File: config.mk
export PLATFORM = ihp-sg13g2
export DESIGN_NAME = gfx_axi_pixel_writer
export DESIGN_NICKNAME = d
export VERILOG_FILES = /design/src/rtl/gfx_axi_pixel_writer.sv
export SDC_FILE = /design/constraint.sdc
export NUM_CORES = 1
export LEC_CHECK = 0
export ABC_CLOCK_PERIOD_IN_PS = 3300
export BUFFER_PORTS_ARGS = -buffer_cell sg13g2_buf_4
export CORE_MARGIN = 20
export CORE_UTILIZATION = 45
export DETAILED_ROUTE_END_ITERATION = 16
export GPL_ROUTABILITY_DRIVEN = 0
export PLACE_DENSITY = 0.76
export SYNTH_ARGS = -nofsm -noshare
export SYNTH_HDL_FRONTEND = slang
export SYNTH_SLANG_ARGS = --single-unit
File: constraint.sdc
create_clock -name clk -period 3.3 [get_ports clk]
set_input_delay 0.165 -clock clk [delete_from_list [all_inputs] [get_ports clk]]
set_output_delay 0.165 -clock clk [all_outputs]
set_load 0.05 [all_outputs]
File: src/rtl/gfx_axi_pixel_writer.sv
// rtl/gfx_axi_pixel_writer.sv - pixel stream to single-beat AXI4 framebuffer writes
//
// Ports:
//   clk, rst_n          clock; asynchronous active-low reset
//   s_valid/s_ready     pixel stream handshake; s_x, s_y, s_color = {r,g,b}
//   m_axi_aw*           write address channel (single beat, INCR, id 0)
//   m_axi_w*            write data channel (all strobes set, wlast = 1)
//   m_axi_b*            write response channel (bready tied high)
//   idle                nothing pending on AW/W and no response outstanding
//   err                 sticky; set by any non-OKAY bresp
//   clip_cnt            saturating count of off-screen pixels dropped

module gfx_axi_pixel_writer #(
   parameter int H_WIDTH         = 12,
   parameter int V_WIDTH         = 12,
   parameter int COLOR_WIDTH     = 4,
   parameter int H_VISIBLE       = 640,
   parameter int V_VISIBLE       = 480,
   parameter int AXI_ADDR_WIDTH  = 20,
   parameter int AXI_DATA_WIDTH  = 16,
   parameter int AXI_ID_WIDTH    = 4,
   parameter int MAX_OUTSTANDING = 4
) (
   input  logic                        clk,
   input  logic                        rst_n,

   input  logic                        s_valid,
   input  logic [H_WIDTH-1:0]          s_x,
   input  logic [V_WIDTH-1:0]          s_y,
   input  logic [3*COLOR_WIDTH-1:0]    s_color,
   output logic                        s_ready,

   output logic                        m_axi_awvalid,
   input  logic                        m_axi_awready,
   output logic [AXI_ADDR_WIDTH-1:0]   m_axi_awaddr,
   output logic [AXI_ID_WIDTH-1:0]     m_axi_awid,
   output logic [7:0]                  m_axi_awlen,
   output logic [2:0]                  m_axi_awsize,
   output logic [1:0]                  m_axi_awburst,

   output logic                        m_axi_wvalid,
   input  logic                        m_axi_wready,
   output logic [AXI_DATA_WIDTH-1:0]   m_axi_wdata,
   output logic [AXI_DATA_WIDTH/8-1:0] m_axi_wstrb,
   output logic                        m_axi_wlast,

   input  logic                        m_axi_bvalid,
   output logic                        m_axi_bready,
   input  logic [AXI_ID_WIDTH-1:0]     m_axi_bid,
   input  logic [1:0]                  m_axi_bresp,

   output logic                        idle,
   output logic                        err,
   output logic [15:0]                 clip_cnt
);

   localparam int BYTES      = AXI_DATA_WIDTH / 8;
   localparam int BYTE_SHIFT = $clog2(BYTES);
   // Linear index times bytes-per-pixel must never lose bits before the
   // final truncation to the AXI address width.
   localparam int RAW_W      = H_WIDTH + V_WIDTH + BYTE_SHIFT;
   localparam int CALC_W     = (RAW_W > AXI_ADDR_WIDTH) ? RAW_W : AXI_ADDR_WIDTH;
   localparam int OUT_W      = 4;

   localparam logic [H_WIDTH:0]   H_LIMIT = (H_WIDTH+1)'(H_VISIBLE);
   localparam logic [V_WIDTH:0]   V_LIMIT = (V_WIDTH+1)'(V_VISIBLE);
   localparam logic [OUT_W-1:0]   OUT_MAX = OUT_W'(MAX_OUTSTANDING);

   logic                      awvalid_q;
   logic                      wvalid_q;
   logic [AXI_ADDR_WIDTH-1:0] awaddr_q;
   logic [AXI_DATA_WIDTH-1:0] wdata_q;
   logic [OUT_W-1:0]          outstanding_q;
   logic                      err_q;
   logic [15:0]               clip_cnt_q;

   logic                      in_range;
   logic                      accept;
   logic                      pix_write;
   logic                      pix_clip;
   logic                      b_hs;
   logic [CALC_W-1:0]         lin_index;
   logic [AXI_ADDR_WIDTH-1:0] byte_addr;
   logic                      unused_bid;

   assign m_axi_awid    = '0;
   assign m_axi_awlen   = 8'd0;
   assign m_axi_awsize  = 3'(BYTE_SHIFT);
   assign m_axi_awburst = 2'b01;
   assign m_axi_wstrb   = '1;
   assign m_axi_wlast   = 1'b1;
   assign m_axi_bready  = 1'b1;

   // Responses are always single-ID, so the returned ID carries no information.
   assign unused_bid = ^m_axi_bid;

   assign in_range  = ({1'b0, s_x} < H_LIMIT) && ({1'b0, s_y} < V_LIMIT);

   // Gated by rst_n so the upstream stage sees no acceptance while in reset.
   assign s_ready   = rst_n && !awvalid_q && !wvalid_q && (outstanding_q < OUT_MAX);
   assign accept    = s_valid && s_ready;
   assign pix_write = accept && in_range;
   assign pix_clip  = accept && !in_range;

   // A response with nothing outstanding is a protocol violation; drop it so
   // the counter cannot wrap.
   assign b_hs = m_axi_bvalid && (outstanding_q != '0);

   // Constant multiply by the framebuffer width; synthesis reduces this to
   // shift-add.
   assign lin_index = CALC_W'(s_y) * CALC_W'(H_VISIBLE) + CALC_W'(s_x);
   assign byte_addr = AXI_ADDR_WIDTH'(lin_index << BYTE_SHIFT);

   always_ff @(posedge clk or negedge rst_n) begin
      if (!rst_n) begin
         awvalid_q     <= 1'b0;
         wvalid_q      <= 1'b0;
         awaddr_q      <= '0;
         wdata_q       <= '0;
         outstanding_q <= '0;
         err_q         <= 1'b0;
         clip_cnt_q    <= 16'd0;
      end else begin
         // AW and W retire independently; a new write can only load when both
         // are idle, so loading never collides with a pending handshake.
         if (pix_write) begin
            awvalid_q <= 1'b1;
            awaddr_q  <= byte_addr;
         end else if (m_axi_awready) begin
            awvalid_q <= 1'b0;
         end

         if (pix_write) begin
            wvalid_q <= 1'b1;
            wdata_q  <= AXI_DATA_WIDTH'(s_color);
         end else if (m_axi_wready) begin
            wvalid_q <= 1'b0;
         end

         unique case ({pix_write, b_hs})
            2'b10:   outstanding_q <= outstanding_q + 1'b1;
            2'b01:   outstanding_q <= outstanding_q - 1'b1;
            default: outstanding_q <= outstanding_q;
         endcase

         if (b_hs && (m_axi_bresp != 2'b00)) begin
            err_q <= 1'b1;
         end

         if (pix_clip && (clip_cnt_q != 16'hFFFF)) begin
            clip_cnt_q <= clip_cnt_q + 16'd1;
         end
      end
   end

   assign m_axi_awvalid = awvalid_q;
   assign m_axi_awaddr  = awaddr_q;
   assign m_axi_wvalid  = wvalid_q;
   assign m_axi_wdata   = wdata_q;
   assign err           = err_q;
   assign clip_cnt      = clip_cnt_q;
   assign idle          = (outstanding_q == '0) && !awvalid_q && !wvalid_q;

endmodule

File: ihp-sg13g2_excerpts/config.mk
# Excerpt of ihp-sg13g2/config.mk
# A value set with ?= is a default, which the design's own settings replace.
export DONT_USE_CELLS += \
sg13g2_lgcp_1 \
sg13g2_sighold \
sg13g2_slgcp_1 \
sg13g2_dfrbp_2
export IO_PLACER_V ?= Metal2
export IO_PLACER_H ?= Metal3
export MIN_ROUTING_LAYER    ?= Metal2
export MAX_ROUTING_LAYER    ?= Metal5
File: ihp-sg13g2_excerpts/tech.lef
# Excerpt of ihp-sg13g2/lef/sg13g2_tech.lef
LAYER Metal2
  TYPE ROUTING ;
  DIRECTION VERTICAL ;
  PITCH 0.48 ;
  WIDTH 0.20 ;
END Metal2
LAYER Metal3
  TYPE ROUTING ;
  DIRECTION HORIZONTAL ;
  PITCH 0.42 ;
  WIDTH 0.20 ;
END Metal3
LAYER Metal4
  TYPE ROUTING ;
  DIRECTION VERTICAL ;
  PITCH 0.48 ;
  WIDTH 0.20 ;
END Metal4
LAYER Metal5
  TYPE ROUTING ;
  DIRECTION HORIZONTAL ;
  PITCH 0.42 ;
  WIDTH 0.20 ;
END Metal5
# Excerpt of ihp-sg13g2/lef/sg13g2_stdcell.lef
SITE CoreSite
  CLASS CORE ;
  SIZE 0.48 BY 3.78 ;
END CoreSite
File: ihp-sg13g2_excerpts/setRC.tcl
# Excerpt of ihp-sg13g2/setRC.tcl
# Resistance in kohm and capacitance in pF, per um of wire. Final timing uses extracted values instead.
set_layer_rc -layer Metal2 -resistance 2.53519E-03 -capacitance 1.69121E-04
set_layer_rc -layer Metal3 -resistance 1.54329E-03 -capacitance 1.82832E-04
set_layer_rc -layer Metal4 -resistance 6.31424E-04 -capacitance 1.66454E-04
set_layer_rc -layer Metal5 -resistance 6.84051E-04 -capacitance 8.57431E-05
set_wire_rc -signal -resistance 2.07259E-03 -capacitance 1.73072E-04
set_wire_rc -clock -resistance 2.48603E-03 -capacitance 1.44812E-04
File: ihp-sg13g2_excerpts/cells.lib
/* Excerpt of the cell library that the flow read, with its values unchanged. Cells: for some kinds
   of gate, the type with the most instances after synthesis of the first run. Some cells of the
   worst setup path after layout of the first run are included. Some of that path's arcs have their
   delay table, with only the index points near the path's slews and loads. Where several tables fit
   an arc's edges, the slowest sets its delay; tables that set no delay on this path are left out.
   The other tables are samples, cut to their first index points. Other cells, attributes and tables
   are omitted. */
/* ihp-sg13g2/lib/sg13g2_stdcell_typ_1p20V_25C.lib */
library (sg13g2_stdcell_typ_1p20V_25C) {
  delay_model : table_lookup;
  capacitive_load_unit (1,pf);
  leakage_power_unit : "1pW";
  time_unit : "1ns";
  voltage_unit : "1V";
  input_threshold_pct_fall : 50;
  input_threshold_pct_rise : 50;
  nom_temperature : 25;
  nom_voltage : 1.2;
  output_threshold_pct_fall : 50;
  output_threshold_pct_rise : 50;
  slew_lower_threshold_pct_fall : 20;
  slew_lower_threshold_pct_rise : 20;
  slew_upper_threshold_pct_fall : 80;
  slew_upper_threshold_pct_rise : 80;
  operating_conditions (sg13g2_stdcell_typ_1p20V_25C) {
    process : 1;
    temperature : 25;
    voltage : 1.2;
  }
  power_lut_template (POWER_7x7ds1) {
    variable_1 : input_transition_time;
    variable_2 : total_output_net_capacitance;
  }
  lu_table_template (TIMING_DELAY_7x7ds1) {
    variable_1 : input_net_transition;
    variable_2 : total_output_net_capacitance;
  }
  power_lut_template (passive_POWER_7x1ds1) {
    variable_1 : input_transition_time;
  }
  cell (sg13g2_a21oi_1) {
    area : 9.072;
    pin (Y) {
      direction : "output";
      function : "!((A1*A2)+B1)";
      timing () {
        related_pin : "A2";
        timing_sense : negative_unate;
        timing_type : combinational;
        cell_fall (TIMING_DELAY_7x7ds1) {
          index_1 ("0.0186, 0.0966");
          index_2 ("0.001, 0.0234");
          values ( \
            "0.0437264, 0.138243", \
            "0.0725252, 0.175583" \
          );
        }
      }
    }
    pin (A1) {
      direction : "input";
      capacitance : 0.00301392;
    }
    pin (A2) {
      direction : "input";
      capacitance : 0.00304949;
    }
    pin (B1) {
      direction : "input";
      capacitance : 0.00287829;
    }
  }
  cell (sg13g2_and4_2) {
    area : 16.3296;
    pin (X) {
      direction : "output";
      function : "(A*B*C*D)";
      timing () {
        related_pin : "D";
        timing_sense : positive_unate;
        timing_type : combinational;
        cell_rise (TIMING_DELAY_7x7ds1) {
          index_1 ("0.0966, 0.174");
          index_2 ("0.001, 0.0468");
          values ( \
            "0.1966, 0.295924", \
            "0.218312, 0.318436" \
          );
        }
      }
    }
    pin (A) {
      direction : "input";
      capacitance : 0.00237367;
    }
    pin (B) {
      direction : "input";
      capacitance : 0.00249258;
    }
    pin (C) {
      direction : "input";
      capacitance : 0.00249039;
    }
    pin (D) {
      direction : "input";
      capacitance : 0.0024971;
    }
  }
  cell (sg13g2_buf_1) {
    area : 7.2576;
    cell_leakage_power : 110.317;
    pin (X) {
      direction : "output";
      function : "A";
      timing () {
        related_pin : "A";
        timing_sense : positive_unate;
        timing_type : combinational;
        cell_fall (TIMING_DELAY_7x7ds1) {
          index_1 ("0.0186, 0.0966");
          index_2 ("0.001, 0.0234, 0.039");
          values ( \
            "0.0526983, 0.107891, 0.142774", \
            "0.0854813, 0.142136, 0.177085" \
          );
        }
      }
    }
    pin (A) {
      direction : "input";
      capacitance : 0.00226339;
    }
  }
  cell (sg13g2_dfrbpq_1) {
    area : 48.9888;
    cell_leakage_power : 510.516;
    pin (Q) {
      direction : "output";
      function : "IQ";
    }
    pin (CLK) {
      direction : "input";
      capacitance : 0.00276968;
      internal_power () {
        rise_power (passive_POWER_7x1ds1) {
          index_1 ("0.0186, 0.0966");
          values ( \
            "0.0110468, 0.0106605" \
          );
        }
      }
    }
    pin (D) {
      direction : "input";
      capacitance : 0.00141962;
    }
    pin (RESET_B) {
      direction : "input";
      capacitance : 0.00508666;
    }
    ff (IQ,IQN) {
      clear : "RESET_B'";
      clocked_on : "CLK";
      next_state : "D";
    }
  }
  cell (sg13g2_o21ai_1) {
    area : 9.072;
    pin (Y) {
      direction : "output";
      function : "!((A1+A2)*B1)";
      timing () {
        related_pin : "A2";
        timing_sense : negative_unate;
        timing_type : combinational;
        cell_fall (TIMING_DELAY_7x7ds1) {
          index_1 ("0.0186, 0.0966");
          index_2 ("0.001, 0.0234, 0.039");
          values ( \
            "0.0393224, 0.133673, 0.19786", \
            "0.0625656, 0.168741, 0.233757" \
          );
        }
      }
    }
    pin (A1) {
      direction : "input";
      capacitance : 0.00337155;
    }
    pin (A2) {
      direction : "input";
      capacitance : 0.0033406;
    }
    pin (B1) {
      direction : "input";
      capacitance : 0.00320963;
    }
  }
  cell (sg13g2_or2_2) {
    area : 10.8864;
    pin (X) {
      direction : "output";
      function : "(A+B)";
      timing () {
        related_pin : "A";
        timing_sense : positive_unate;
        timing_type : combinational;
        cell_fall (TIMING_DELAY_7x7ds1) {
          index_1 ("0.0966, 0.174");
          index_2 ("0.001, 0.0468");
          values ( \
            "0.151225, 0.230196", \
            "0.174911, 0.254961" \
          );
        }
      }
    }
    pin (A) {
      direction : "input";
      capacitance : 0.00245609;
    }
    pin (B) {
      direction : "input";
      capacitance : 0.00228363;
    }
  }
  cell (sg13g2_xnor2_1) {
    area : 14.5152;
    cell_leakage_power : 194.767;
    pin (Y) {
      direction : "output";
      function : "!(A^B)";
      timing () {
        related_pin : "A";
        timing_sense : positive_unate;
        timing_type : combinational;
        when : "B";
        cell_rise (TIMING_DELAY_7x7ds1) {
          index_1 ("0.174, 0.3294");
          index_2 ("0.001, 0.0234, 0.039");
          values ( \
            "0.125105, 0.195179, 0.238819", \
            "0.155739, 0.228027, 0.271689" \
          );
        }
      }
      internal_power () {
        related_pin : "B";
        rise_power (POWER_7x7ds1) {
          index_1 ("0.0186, 0.0966");
          index_2 ("0.001, 0.0234");
          values ( \
            "0.00795466, 0.0079216", \
            "0.00761747, 0.00777512" \
          );
        }
      }
    }
    pin (A) {
      direction : "input";
      capacitance : 0.00562179;
    }
    pin (B) {
      direction : "input";
      capacitance : 0.00508831;
    }
  }
}
# --- Use of the excerpt's cells after synthesis of the first run ---
synth_cell_usage:
  columns: ["cell_type", "n", "total_area_um2"]
  rows:
  - ["dfrbpq_1", 54, 2645.4]
  - ["buf_1", 31, 225.0]
  - ["xnor2_1", 30, 435.5]
  - ["o21ai_1", 27, 244.9]
  - ["a21oi_1", 24, 217.7]
  - ["and4_2", 1, 16.3]
  - ["or2_2", 1, 10.9]
  - ["types not in the excerpt (31)", 221, 2445.6]
  - ["total", 389, 6241.3]

# --- Slew, load and delay along the final worst setup path of the first run ---
# Loads are pin plus wire capacitance. Wire resistance can move a delay away from a plain table lookup.
layout_launch:
  path_kind: "input-to-reg"
  port_arrival_ns: 0.1650
layout_arcs:
  columns: ["cell_type", "pins", "edge_in_out", "wire_delay_in_ns", "input_transition_ns", "load_cap_pF", "arc_delay_ns"]
  rows:
  - ["buf_4", "A to X", "fall to fall", 0.0001, 0.0001, 0.0350, 0.0768]
  - ["buf_1", "A to X", "fall to fall", 0.0001, 0.0396, 0.0384, 0.1502]
  - ["or2_2", "A to X", "fall to fall", 0.0004, 0.1239, 0.0078, 0.1713]
  - ["a22oi_1", "A1 to Y", "fall to rise", 0.0000, 0.0405, 0.0057, 0.0896]
  - ["o21ai_1", "A2 to Y", "rise to fall", 0.0001, 0.0860, 0.0134, 0.1171]
  - ["a221oi_1", "B1 to Y", "fall to rise", 0.0001, 0.1077, 0.0344, 0.4265]
  - ["buf_1", "A to X", "rise to rise", 0.0004, 0.4777, 0.0328, 0.2506]
  - ["and4_2", "D to X", "rise to rise", 0.0002, 0.1414, 0.0041, 0.2158]
  - ["o21ai_1", "A2 to Y", "rise to fall", 0.0000, 0.0451, 0.0051, 0.0653]
  - ["a221oi_1", "B2 to Y", "fall to rise", 0.0000, 0.0638, 0.0104, 0.2078]
  - ["xnor2_1", "A to Y", "rise to rise", 0.0001, 0.1914, 0.0042, 0.1386]
  - ["a21oi_1", "A2 to Y", "rise to fall", 0.0000, 0.0874, 0.0018, 0.0728]
layout_path_end:
  t_arrival_ns: 2.1491
  required_time_ns: 3.4145
  slack_ns: 1.2653

==> parameters.txt, run 1 <==
Parameter                              Value

Finish
  ANT cells    0
  Final Net Count    551
  Fin cells    503
  Non-Filler Cell Area, Final    0.007640 mm^2
  Commonest non-fill, non-tap cell in the layout    buf_4
  Fin util    0.5729
  P&R area growth vs syn    22.41%
  Ratio of cells with drive above 1 in the final layout    0.2247
  Filler instances    700
  Most frequent cells in the layout    buf_4, dfrbpq_1, xnor2_1

Worst setup path
  Crit path arrival time    2.15 ns
  CP Launch Type    input port
  Register-to-Register Path Depth    8
  Worst reg2reg path startpoint    outstanding_q[2]$_DFFE_PN0P_
  Critical path endpoint    m_axi_awaddr[18]$_DFFE_PN0P_
  Type of the setup path with the least slack    in -> reg
  Register-to-register setup slack    1.58 ns
  Maximum fanout along the worst path    8
  Type of destination of the critical path    flip-flop
  Critical Path RT    3.41 ns
  Destination of the worst register-to-register timing path    m_axi_wdata[4]$_DFFE_PN0P_
  Source of the critical timing path    s_y[1]

Logic synthesis
  Mean instance size in the synthesized netlist    16.05 um^2
  Sequential area share after synthesis    0.4239
  Cell type with the largest total area after synthesis    dfrbpq_1
  Leading cell types by total area after synthesis    dfrbpq_1, xnor2_1, mux2_1
  Number of standard cells after synthesis    389
  Top flip-flop cell by instance count after synthesis    dfrbpq_1
  Total number of yosys warnings    1
  Synth unique cells    38
  Number of register bits inferred by synthesis    54
  Fraction of synthesized cell area taken by the top area cell type    0.4239
  Post-synthesis cell area    0.006242 mm^2

Placement
  Detailed placement HPWL    10300 um
  Placed standard-cell area    0.007499 mm^2
  Quantity of I/O buffers inserted on ports    95
  Post-place setup slack    1.047 ns
  Placed Instances    492

Clock network
  Clock Pin Slew Worst Setup and Hold Paths    0.05 ns
  Largest buffer count on any clock path    2
  H-tree depth    3
  Clock tree from TritonCTS    done
  Total clock buffers created by CTS    9
  Post_cts resized    0
  CTS root buf    buf_4
  Clock sink count    54
  # Post-CTS Setup Buffers    0
  Number of buffers inserted by hold repair at cts    0
  Clock latency at the later pin of the worst-skew pair    0.23 ns

GRT
  Number of global-route vias before repair    2983
  Aggregate global routing overflow    0
  Pin count of the biggest net entering global routing    9
  Wire length of the first global-routing pass    19070 um
  Overall track demand over capacity in global routing    0.06694
  Initial antenna violation count    0

Power and ir drop
  Power density relative to cell area    232.5 mW/mm^2
  Static Leak    408.8 nW
  Post-route total power    1.776 mW
  Peak VDD IR    0.003074 V

STA
  Max-fanout violation count    0
  Total setup violations reported at the end of the flow    0
  Hold violation count in the final report    0
  Post-route fraction of the period consumed by the critical path    0.6166
  Slew margin rel.    0.8094
  RSZ-0062 raised after global routing    false
  Setup Total Neg Slack    0 ns
  Worst Clk Skew    0.004982 ns
  Final Hold Slack    0.07192 ns
  Tightest Pin Transition    0.4778 ns
  Shortest period the worst path allows    2.035 ns
  Max-slew violations    0
  Maximum achievable frequency    491.5 MHz
  Crit path setup slack, layout    1.265 ns

Route
  Ratio of routed vias to standard cells    5.751
  DR WL/cell    24.41 um
  Final routed DRC violation total    0
  Final ANT Viol Nets    0
  Routed via count    2893
  Number of DRC markers after the initial detailed-route iteration    134
  Number of optimization iterations in the first detailed-route pass    4
  Total wire length    12280 um

Min path
  Type of the worst min-delay path    in -> reg
  Startpoint of the most critical hold path    m_axi_wready

Floorplanning
  Cell Rows    30
  Horizontal die dimension    157.8 um
  Die area    0.02489 mm^2
  Number of ports placed on the die boundary    126
  Core Footprint    0.01334 mm^2
  Effective utilization at floorplan    0.4680
  Vert. Die Dim    157.8 um
  Tap cell count    0

Flow run
  Max-Cap Viols    0

Run status
  Status    completed
synthesized netlist by cell type (8+ instances only):
cell type,n
o21ai_1,27
and2_1,8
nand2_1,27
and3_1,8
nand3_1,13
buf_1,31
mux2_1,24
dfrbpq_1,54
inv_1,18
a21oi_1,24
nand2b_1,10
nand4_1,8
xor2_1,12
nor2_1,26
xnor2_1,30
where the power goes:
group,total (mW),switching [mW],internal [mW]
combinational,0.490,0.291,0.199
sequential,1.05,0.0523,1.00
clock,0.232,0.130,0.102
total,1.78,0.473,1.30
layer usage:
layer   global-route usage  vias up  wire, um
Metal2              0.1661     1287      6313
Metal5                   0        -         0
Metal4                   0        0       159
Metal3              0.1081       58      5804
Metal1                   -     1548         -
cells by family after synthesis:
group | count (synthesis) | share of synthesized area
flip-flops | 54 | 0.4239
XOR/XNOR | 42 | 0.09768
other | 2 | 0.002326
buffers and inverters | 62 | 0.09593
AND/OR/NAND/NOR | 134 | 0.1951
multiplexers | 24 | 0.06977
AO/OA/AOI/OAI | 71 | 0.1154
cell type report:
| cell class | instances | area (um^2) | area share |
|---|---|---|---|
| Sequential cell | 54 | 2645 | 0.3462 |
| Timing Repair Buffer | 123 | 1584 | 0.2073 |
| Clock buffer | 9 | 130.6 | 0.01710 |
| Tie cell | 26 | 188.7 | 0.02470 |
| Inverter | 18 | 97.98 | 0.01282 |
| Clock inverter | 2 | 10.89 | 0.001425 |
| Multi-Input combinational cell | 271 | 2983 | 0.3904 |
how the worst min path moves through the flow:
stage               cells past startpoint  slack [ns]                         to
CTS                                     2        0.06  m_axi_awvalid$_DFFE_PN0P_
finish                                  2        0.07   m_axi_wvalid$_DFFE_PN0P_
detailed placement                      2        0.28            err$_DFFE_PN0P_
global placement                        2        0.27            err$_DFFE_PN0P_
floorplan                               1        0.24  m_axi_awvalid$_DFFE_PN0P_
global route                            2        0.05  m_axi_awvalid$_DFFE_PN0P_
registers in the layout, indices dropped and copies added (netlist names):
| signal | cells |
|---|---|
| m_axi_wdata | 12 |
| outstanding_q | 4 |
| clip_cnt | 16 |
| err | 1 |
| m_axi_awvalid | 1 |
| m_axi_awaddr | 19 |
| m_axi_wvalid | 1 |
worst max-delay path, cell delays in order:
cell and delay, ns:
buf_4 0.08, buf_1 0.15, or2_2 0.17, a22oi_1 0.09, o21ai_1 0.12, a221oi_1 0.43, buf_1 0.25, and4_2 0.22
o21ai_1 0.07, a221oi_1 0.21, xnor2_1 0.14, a21oi_1 0.07
Power figures use the tool's default switching activity.
==> run 2: changes to the inputs <==
--- a/config.mk
+++ b/config.mk
@@ -5,7 +5,7 @@
 export SDC_FILE = /design/constraint.sdc
 export NUM_CORES = 1
 export LEC_CHECK = 0
-export ABC_CLOCK_PERIOD_IN_PS = 3300
+export ABC_CLOCK_PERIOD_IN_PS = 2100
 export BUFFER_PORTS_ARGS = -buffer_cell sg13g2_buf_4
 export CORE_MARGIN = 20
 export CORE_UTILIZATION = 45
==> constraint.sdc (replaced) <==
create_clock -name clk -period 2.1 [get_ports clk]
set_input_delay 0.105 -clock clk [delete_from_list [all_inputs] [get_ports clk]]
set_output_delay 0.105 -clock clk [all_outputs]
set_load 0.05 [all_outputs]
==> run 2 against run 1 <==
Largest power group unchanged. Register-to-register slack worse by 1.2 ns. Largest cell class unchanged. Sequential cell count unchanged. Sequential power is 58% higher. Critical path depth is 3 lower. Cell area increased by 0.90%. Power up 58%.
==> parameters.txt, run 2 (synthesis gave the netlist of run 1 again) <==
Parameter                              Value

Run status
  Status    completed

GRT
  Wire length of the first global-routing pass    19770 um
  Number of global-route vias before repair    3005
  Metal4 Use GR    0
  Pin count of the biggest net entering global routing    9
  Metal2 track demand over resource in global routing    0.1749
  Aggregate global routing overflow    0
  GR peak layer    Metal2
  Overall track demand over capacity in global routing    0.06978
  Initial antenna violation count    0
  GR Util Metal3    0.1114

Finish
  Non-Filler Cell Area, Final    0.007709 mm^2
  Flip-flop count of the largest register after layout    19
  Area of combinational cells with multiple inputs    0.002983 mm^2
  ANT cells    0
  Ratio of cells with drive above 1 in the final layout    0.2216
  Most frequent cells in the layout    buf_4, dfrbpq_1, buf_1, xnor2_1
  Final Net Count    558
  Fin cells    510
  Combined flip-flop and latch cell area    0.002645 mm^2
  P&R area growth vs syn    23.52%
  Filler instances    721
  Fin util    0.5781
  Commonest non-fill, non-tap cell in the layout    buf_4

Clock network
  Clock Pin Slew Worst Setup and Hold Paths    0.05 ns
  H-tree depth    3
  CTS root buf    buf_4
  Clock sink count    54
  Clock latency at the later pin of the worst-skew pair    0.24 ns
  Total clock buffers created by CTS    9
  Largest buffer count on any clock path    2
  Clock tree from TritonCTS    done
  Post_cts resized    0

Route
  Routed length on Metal4    138 um
  Routed via count    2934
  Wl on Metal2    6720 um
  DR WL Metal3    5974 um
  Ratio of routed vias to standard cells    5.753
  Total wire length    12830 um
  Number of DRC markers after the initial detailed-route iteration    170
  DR WL/cell    25.16 um
  Final ANT Viol Nets    0
  Final routed DRC violation total    0
  Number of optimization iterations in the first detailed-route pass    4

Worst setup path
  Crit path arrival time    1.79 ns
  Destination of the worst register-to-register timing path    clip_cnt[11]$_DFFE_PN0P_
  CP Launch Type    flip-flop
  Critical Path RT    2.21 ns
  Register-to-register setup slack    0.42 ns
  Maximum fanout along the worst path    8
  Type of the setup path with the least slack    reg -> reg
  Register-to-Register Path Depth    9
  Worst reg2reg path startpoint    outstanding_q[2]$_DFFE_PN0P_
  Type of destination of the critical path    flip-flop

Floorplanning
  Tap cell count    0
  Number of ports placed on the die boundary    126
  Cell Rows    30
  Vert. Die Dim    157.8 um
  Core Footprint    0.01334 mm^2
  Die area    0.02489 mm^2
  Effective utilization at floorplan    0.4680
  Horizontal die dimension    157.8 um

STA
  RSZ-0062 raised after global routing    false
  Shortest period the worst path allows    1.682 ns
  Crit path setup slack, layout    0.4182 ns
  Slew margin rel.    0.8506
  Max-fanout violation count    0
  Max-slew violations    0
  Final Hold Slack    0.05721 ns
  Total setup violations reported at the end of the flow    0
  Post-route fraction of the period consumed by the critical path    0.8009
  Maximum achievable frequency    594.6 MHz
  Setup Total Neg Slack    0 ns
  Hold violation count in the final report    0
  Worst Clk Skew    0.006155 ns
  Tightest Pin Transition    0.3747 ns

Power and ir drop
  Peak VDD IR    0.007695 V
  Power density relative to cell area    364.0 mW/mm^2
  Post-route total power    2.806 mW
  Sw Ratio    0.2691
  Clock group share of total power    0.132
  Sequential fraction of design power    0.590
  P_sw    755.0 uW
  Internal power    2.051 mW
  Static Leak    401.0 nW
  Logic pwr share    0.278

Placement
  Post-place setup slack    0.2679 ns
  Detailed placement HPWL    10750 um
  Quantity of I/O buffers inserted on ports    95
  Placed Instances    497
  Placed standard-cell area    0.007535 mm^2

Min path
  Startpoint of the most critical hold path    s_x[6]
  Type of the worst min-delay path    in -> reg
  Min-Delay Path Depth    2
  Endpoint, Worst Hold    m_axi_awaddr[7]$_DFFE_PN0P_

Flow run
  Max-Cap Viols    0
## run 2: cell types whose count changed in the layout (fill, tap and decap cells not counted), sizes merged
cell         change
buf              +5
dlygate4sd3      +2
## run 2: worst max-delay path, stage by stage, from the launching register on
cell and delay, ns:
dfrbpq_1 0.22, nor4_1 0.19, and2_1 0.15, nand2_1 0.09
nand2b_1 0.15, a21oi_2 0.18, nand3_1 0.20, or2_1 0.16
nor3_1 0.11, xor2_1 0.12
## run 2: power by group through the flow
stage	Clock, mW	Combinational [mW]	Sequential [mW]
2_1_floorplan	0	0.349	1.84
3_3_place_gp	0	0.768	1.67
3_5_place_dp	0	0.781	1.68
4_1_cts	0.381	0.784	1.66
5_1_grt	0.420	0.838	1.67
6_report	0.371	0.780	1.66
## run 2: how the worst max path moves through the flow
| stage | startpoint | endpoint | slack, ns | cells after the start |
|---|---|---|---|---|
| 2_1_floorplan | m_axi_wvalid$_DFFE_PN0P_ | clip_cnt[11]$_DFFE_PN0P_ | 0.38 | 9 |
| 3_3_place_gp | s_y[1] | m_axi_awaddr[18]$_DFFE_PN0P_ | 0.29 | 11 |
| 3_5_place_dp | s_y[1] | m_axi_awaddr[18]$_DFFE_PN0P_ | 0.27 | 11 |
| 4_1_cts | outstanding_q[2]$_DFFE_PN0P_ | clip_cnt[11]$_DFFE_PN0P_ | 0.41 | 9 |
| 5_1_grt | outstanding_q[2]$_DFFE_PN0P_ | clip_cnt[11]$_DFFE_PN0P_ | 0.28 | 9 |
| 6_report | outstanding_q[2]$_DFFE_PN0P_ | clip_cnt[11]$_DFFE_PN0P_ | 0.42 | 9 |
## run 2: per-layer routing
layer | share of wire | up-vias
Metal1 | - | 1566
Metal2 | 0.52 | 1323
Metal3 | 0.47 | 45
Metal4 | 0.011 | 0
Metal5 | 0 | -
## run 2: timing repair
action,4_1_cts,5_1_grt
endpoints found under the hold margin,0,2
hold buffers,0,2
setup buffers,0,0
## run 2: area by class of cell
type / instances / area share
repair buffers: 130 / 0.2144
tie cells: 26 / 0.02448
inverters: 18 / 0.01271
clock inverters: 2 / 0.001412
clock buffers: 9 / 0.01695
multi-input cells: 271 / 0.3869
flip-flops and latches: 54 / 0.3431
==> run 3: changes to the inputs <==
--- a/config.mk
+++ b/config.mk
@@ -5,13 +5,13 @@
 export SDC_FILE = /design/constraint.sdc
 export NUM_CORES = 1
 export LEC_CHECK = 0
-export ABC_CLOCK_PERIOD_IN_PS = 2100
+export ABC_CLOCK_PERIOD_IN_PS = 1400
 export BUFFER_PORTS_ARGS = -buffer_cell sg13g2_buf_4
 export CORE_MARGIN = 20
 export CORE_UTILIZATION = 45
 export DETAILED_ROUTE_END_ITERATION = 16
 export GPL_ROUTABILITY_DRIVEN = 0
-export PLACE_DENSITY = 0.76
+export PLACE_DENSITY = 0.79
 export SYNTH_ARGS = -nofsm -noshare
 export SYNTH_HDL_FRONTEND = slang
 export SYNTH_SLANG_ARGS = --single-unit
==> constraint.sdc (replaced) <==
create_clock -name clk -period 1.4 [get_ports clk]
set_input_delay 0.07 -clock clk [delete_from_list [all_inputs] [get_ports clk]]
set_output_delay 0.07 -clock clk [all_outputs]
set_load 0.05 [all_outputs]
==> run 3 against run 2 <==
Die area unchanged. Routed wire length increased by 3.7%. Clock skew rose by 0.0015 ns. Utilization increased by 4.5 points. First-iteration DRC count is 7.6% lower. Combinational power increased by 60%. Critical path depth unchanged. Critical endpoint is now clip_cnt[3]$_DFFE_PN0P_. Largest power group unchanged. Highest routed layer unchanged.
==> parameters.txt, run 3 (synthesis gave the netlist of run 1 again) <==
Parameter                              Value

Run status
  Status    completed

STA
  Worst Clk Skew    0.007653 ns
  Tightest Pin Transition    0.2510 ns
  Maximum achievable frequency    745.1 MHz
  Post-route fraction of the period consumed by the critical path    0.9587
  Hold violation count in the final report    0
  Total setup violations reported at the end of the flow    0
  Shortest period the worst path allows    1.342 ns
  RSZ-0062 raised after global routing    true
  Max-slew violations    0
  Setup Total Neg Slack    0 ns
  Max-fanout violation count    0
  Slew margin rel.    0.8999

Clock network
  Total clock buffers created by CTS    9
  Clock latency at the later pin of the worst-skew pair    0.24 ns
  Clock Pin Slew Worst Setup and Hold Paths    0.05 ns
  Clock tree from TritonCTS    done
  Largest buffer count on any clock path    2
  CTS root buf    buf_4
  H-tree depth    3
  Clock sink count    54

Placement
  Detailed placement HPWL    10890 um
  Quantity of I/O buffers inserted on ports    95
  Placed Instances    540
  Placed standard-cell area    0.007945 mm^2

GRT
  Number of global-route vias before repair    3223
  Overall track demand over capacity in global routing    0.07235
  Aggregate global routing overflow    0
  Initial antenna violation count    0
  Wire length of the first global-routing pass    20610 um
  Pin count of the biggest net entering global routing    9

Finish
  Ratio of cells with drive above 1 in the final layout    0.2509
  Fin cells    570
  P&R area growth vs syn    33.08%
  Flip-flop count of the largest register after layout    19
  ANT cells    0
  Final Net Count    614
  Non-Filler Cell Area, Final    0.008306 mm^2
  Commonest non-fill, non-tap cell in the layout    buf_4
  Most frequent cells in the layout    buf_4, buf_1, dfrbpq_1, xnor2_1, o21ai_1

Route
  Number of optimization iterations in the first detailed-route pass    4
  Ratio of routed vias to standard cells    5.425
  Total wire length    13300 um
  DR WL/cell    23.34 um
  Number of DRC markers after the initial detailed-route iteration    157
  Routed via count    3092
  Final routed DRC violation total    0
  Final ANT Viol Nets    0

Power and ir drop
  Internal power    3.172 mW
  Clock group share of total power    0.138
  Sw Ratio    0.2706
  Peak VDD IR    0.01279 V
  Sequential fraction of design power    0.573
  Logic pwr share    0.288
  Power density relative to cell area    523.6 mW/mm^2
  P_sw    1.177 mW
  Static Leak    377.2 nW

Flow run
  Max-Cap Viols    0

Floorplanning
  Cell Rows    30
  Vert. Die Dim    157.8 um
  Die area    0.02489 mm^2
  Effective utilization at floorplan    0.4680
  Horizontal die dimension    157.8 um
  Number of ports placed on the die boundary    126
  Core Footprint    0.01334 mm^2
  Tap cell count    0

Worst setup path
  Type of destination of the critical path    flip-flop
  Type of the setup path with the least slack    reg -> reg
  Critical Path RT    1.52 ns
  Crit path arrival time    1.46 ns
  Maximum fanout along the worst path    7
  CP Launch Type    flip-flop

Min path
  Type of the worst min-delay path    in -> reg
## run 3: cell types whose count changed in the layout (fill, tap and decap cells not counted), sizes merged
cell         change
dlygate4sd3      +5
buf             +55
## run 3: final timing paths
check                                         start                           to  slack, ns  depth (start not counted)
setup / recovery           clip_cnt[11]$_DFFE_PN0P_      clip_cnt[3]$_DFFE_PN0P_       0.06                          9
hold / removal                               s_x[6]  m_axi_awaddr[7]$_DFFE_PN0P_       0.02                          2
setup reg to reg           clip_cnt[11]$_DFFE_PN0P_      clip_cnt[3]$_DFFE_PN0P_       0.06                          9
hold reg to reg                     err$_DFFE_PN0P_              err$_DFFE_PN0P_       0.29                          2
max in group asynchronous                     rst_n      clip_cnt[8]$_DFFE_PN0P_       0.82                          3
min in group asynchronous                     rst_n      clip_cnt[4]$_DFFE_PN0P_       0.05                          1
## run 3: per-stage QoR
stage / util / setup WS (ns) / total power [mW] / hold WS (ns)
2_1_floorplan: - / -0.1039 / 3.298 / 0.1438
3_3_place_gp: 0.5958 / -0.1278 / 3.719 / 0.2169
3_5_place_dp: 0.5958 / -0.1555 / 3.748 / 0.2193
4_1_cts: 0.6116 / 0.01861 / 4.350 / 0.004994
5_1_grt: 0.6229 / -0.05246 / 4.531 / 0.005443
6_report: 0.6229 / 0.05782 / 4.350 / 0.02362
## run 3: critical path, cell delays in order, from the launching register on
cell	delay, ns
dfrbpq_2	0.21
and3_1	0.14
and3_1	0.14
nand4_1	0.15
nor2_1	0.10
a21oi_2	0.08
buf_2	0.12
and4_1	0.11
buf_1	0.08
xor2_1	0.09
## run 3: routing by layer
layer	global-route usage	routed length, um
Metal5	0	0
Metal3	0.1104	5829
Metal2	0.1866	7244
Metal4	0.001304	231
## run 3: cell type report
cell class	instances	area, um^2
fill	664	5030
multi-input combinational	271	3025
sequential	54	2664
timing repair buffer	186	2161
tie	26	188.7
clock buffer	13	159.7
inverter	18	97.98
clock inverter	2	10.89
## run 3: power by group through the flow
| stage | sequential (mW) | clock (mW) | combinational [mW] |
|---|---|---|---|
| after CTS | 2.49 | 0.620 | 1.24 |
| after global routing | 2.51 | 0.681 | 1.34 |
| after floorplan | 2.77 | 0 | 0.531 |
| final | 2.49 | 0.602 | 1.25 |
| after global placement | 2.51 | 0 | 1.21 |
| after detailed placement | 2.52 | 0 | 1.23 |
## run 3: timing repair
| action | CTS | global route |
|---|---|---|
| gates resized for setup | 0 | 6 |
| endpoints found under the setup margin | 2 | 8 |
| setup buffers | 1 | 7 |
| hold endpoints to repair | 2 | 5 |
| hold buffers | 2 | 5 |
| pin swaps | 1 | 9 |
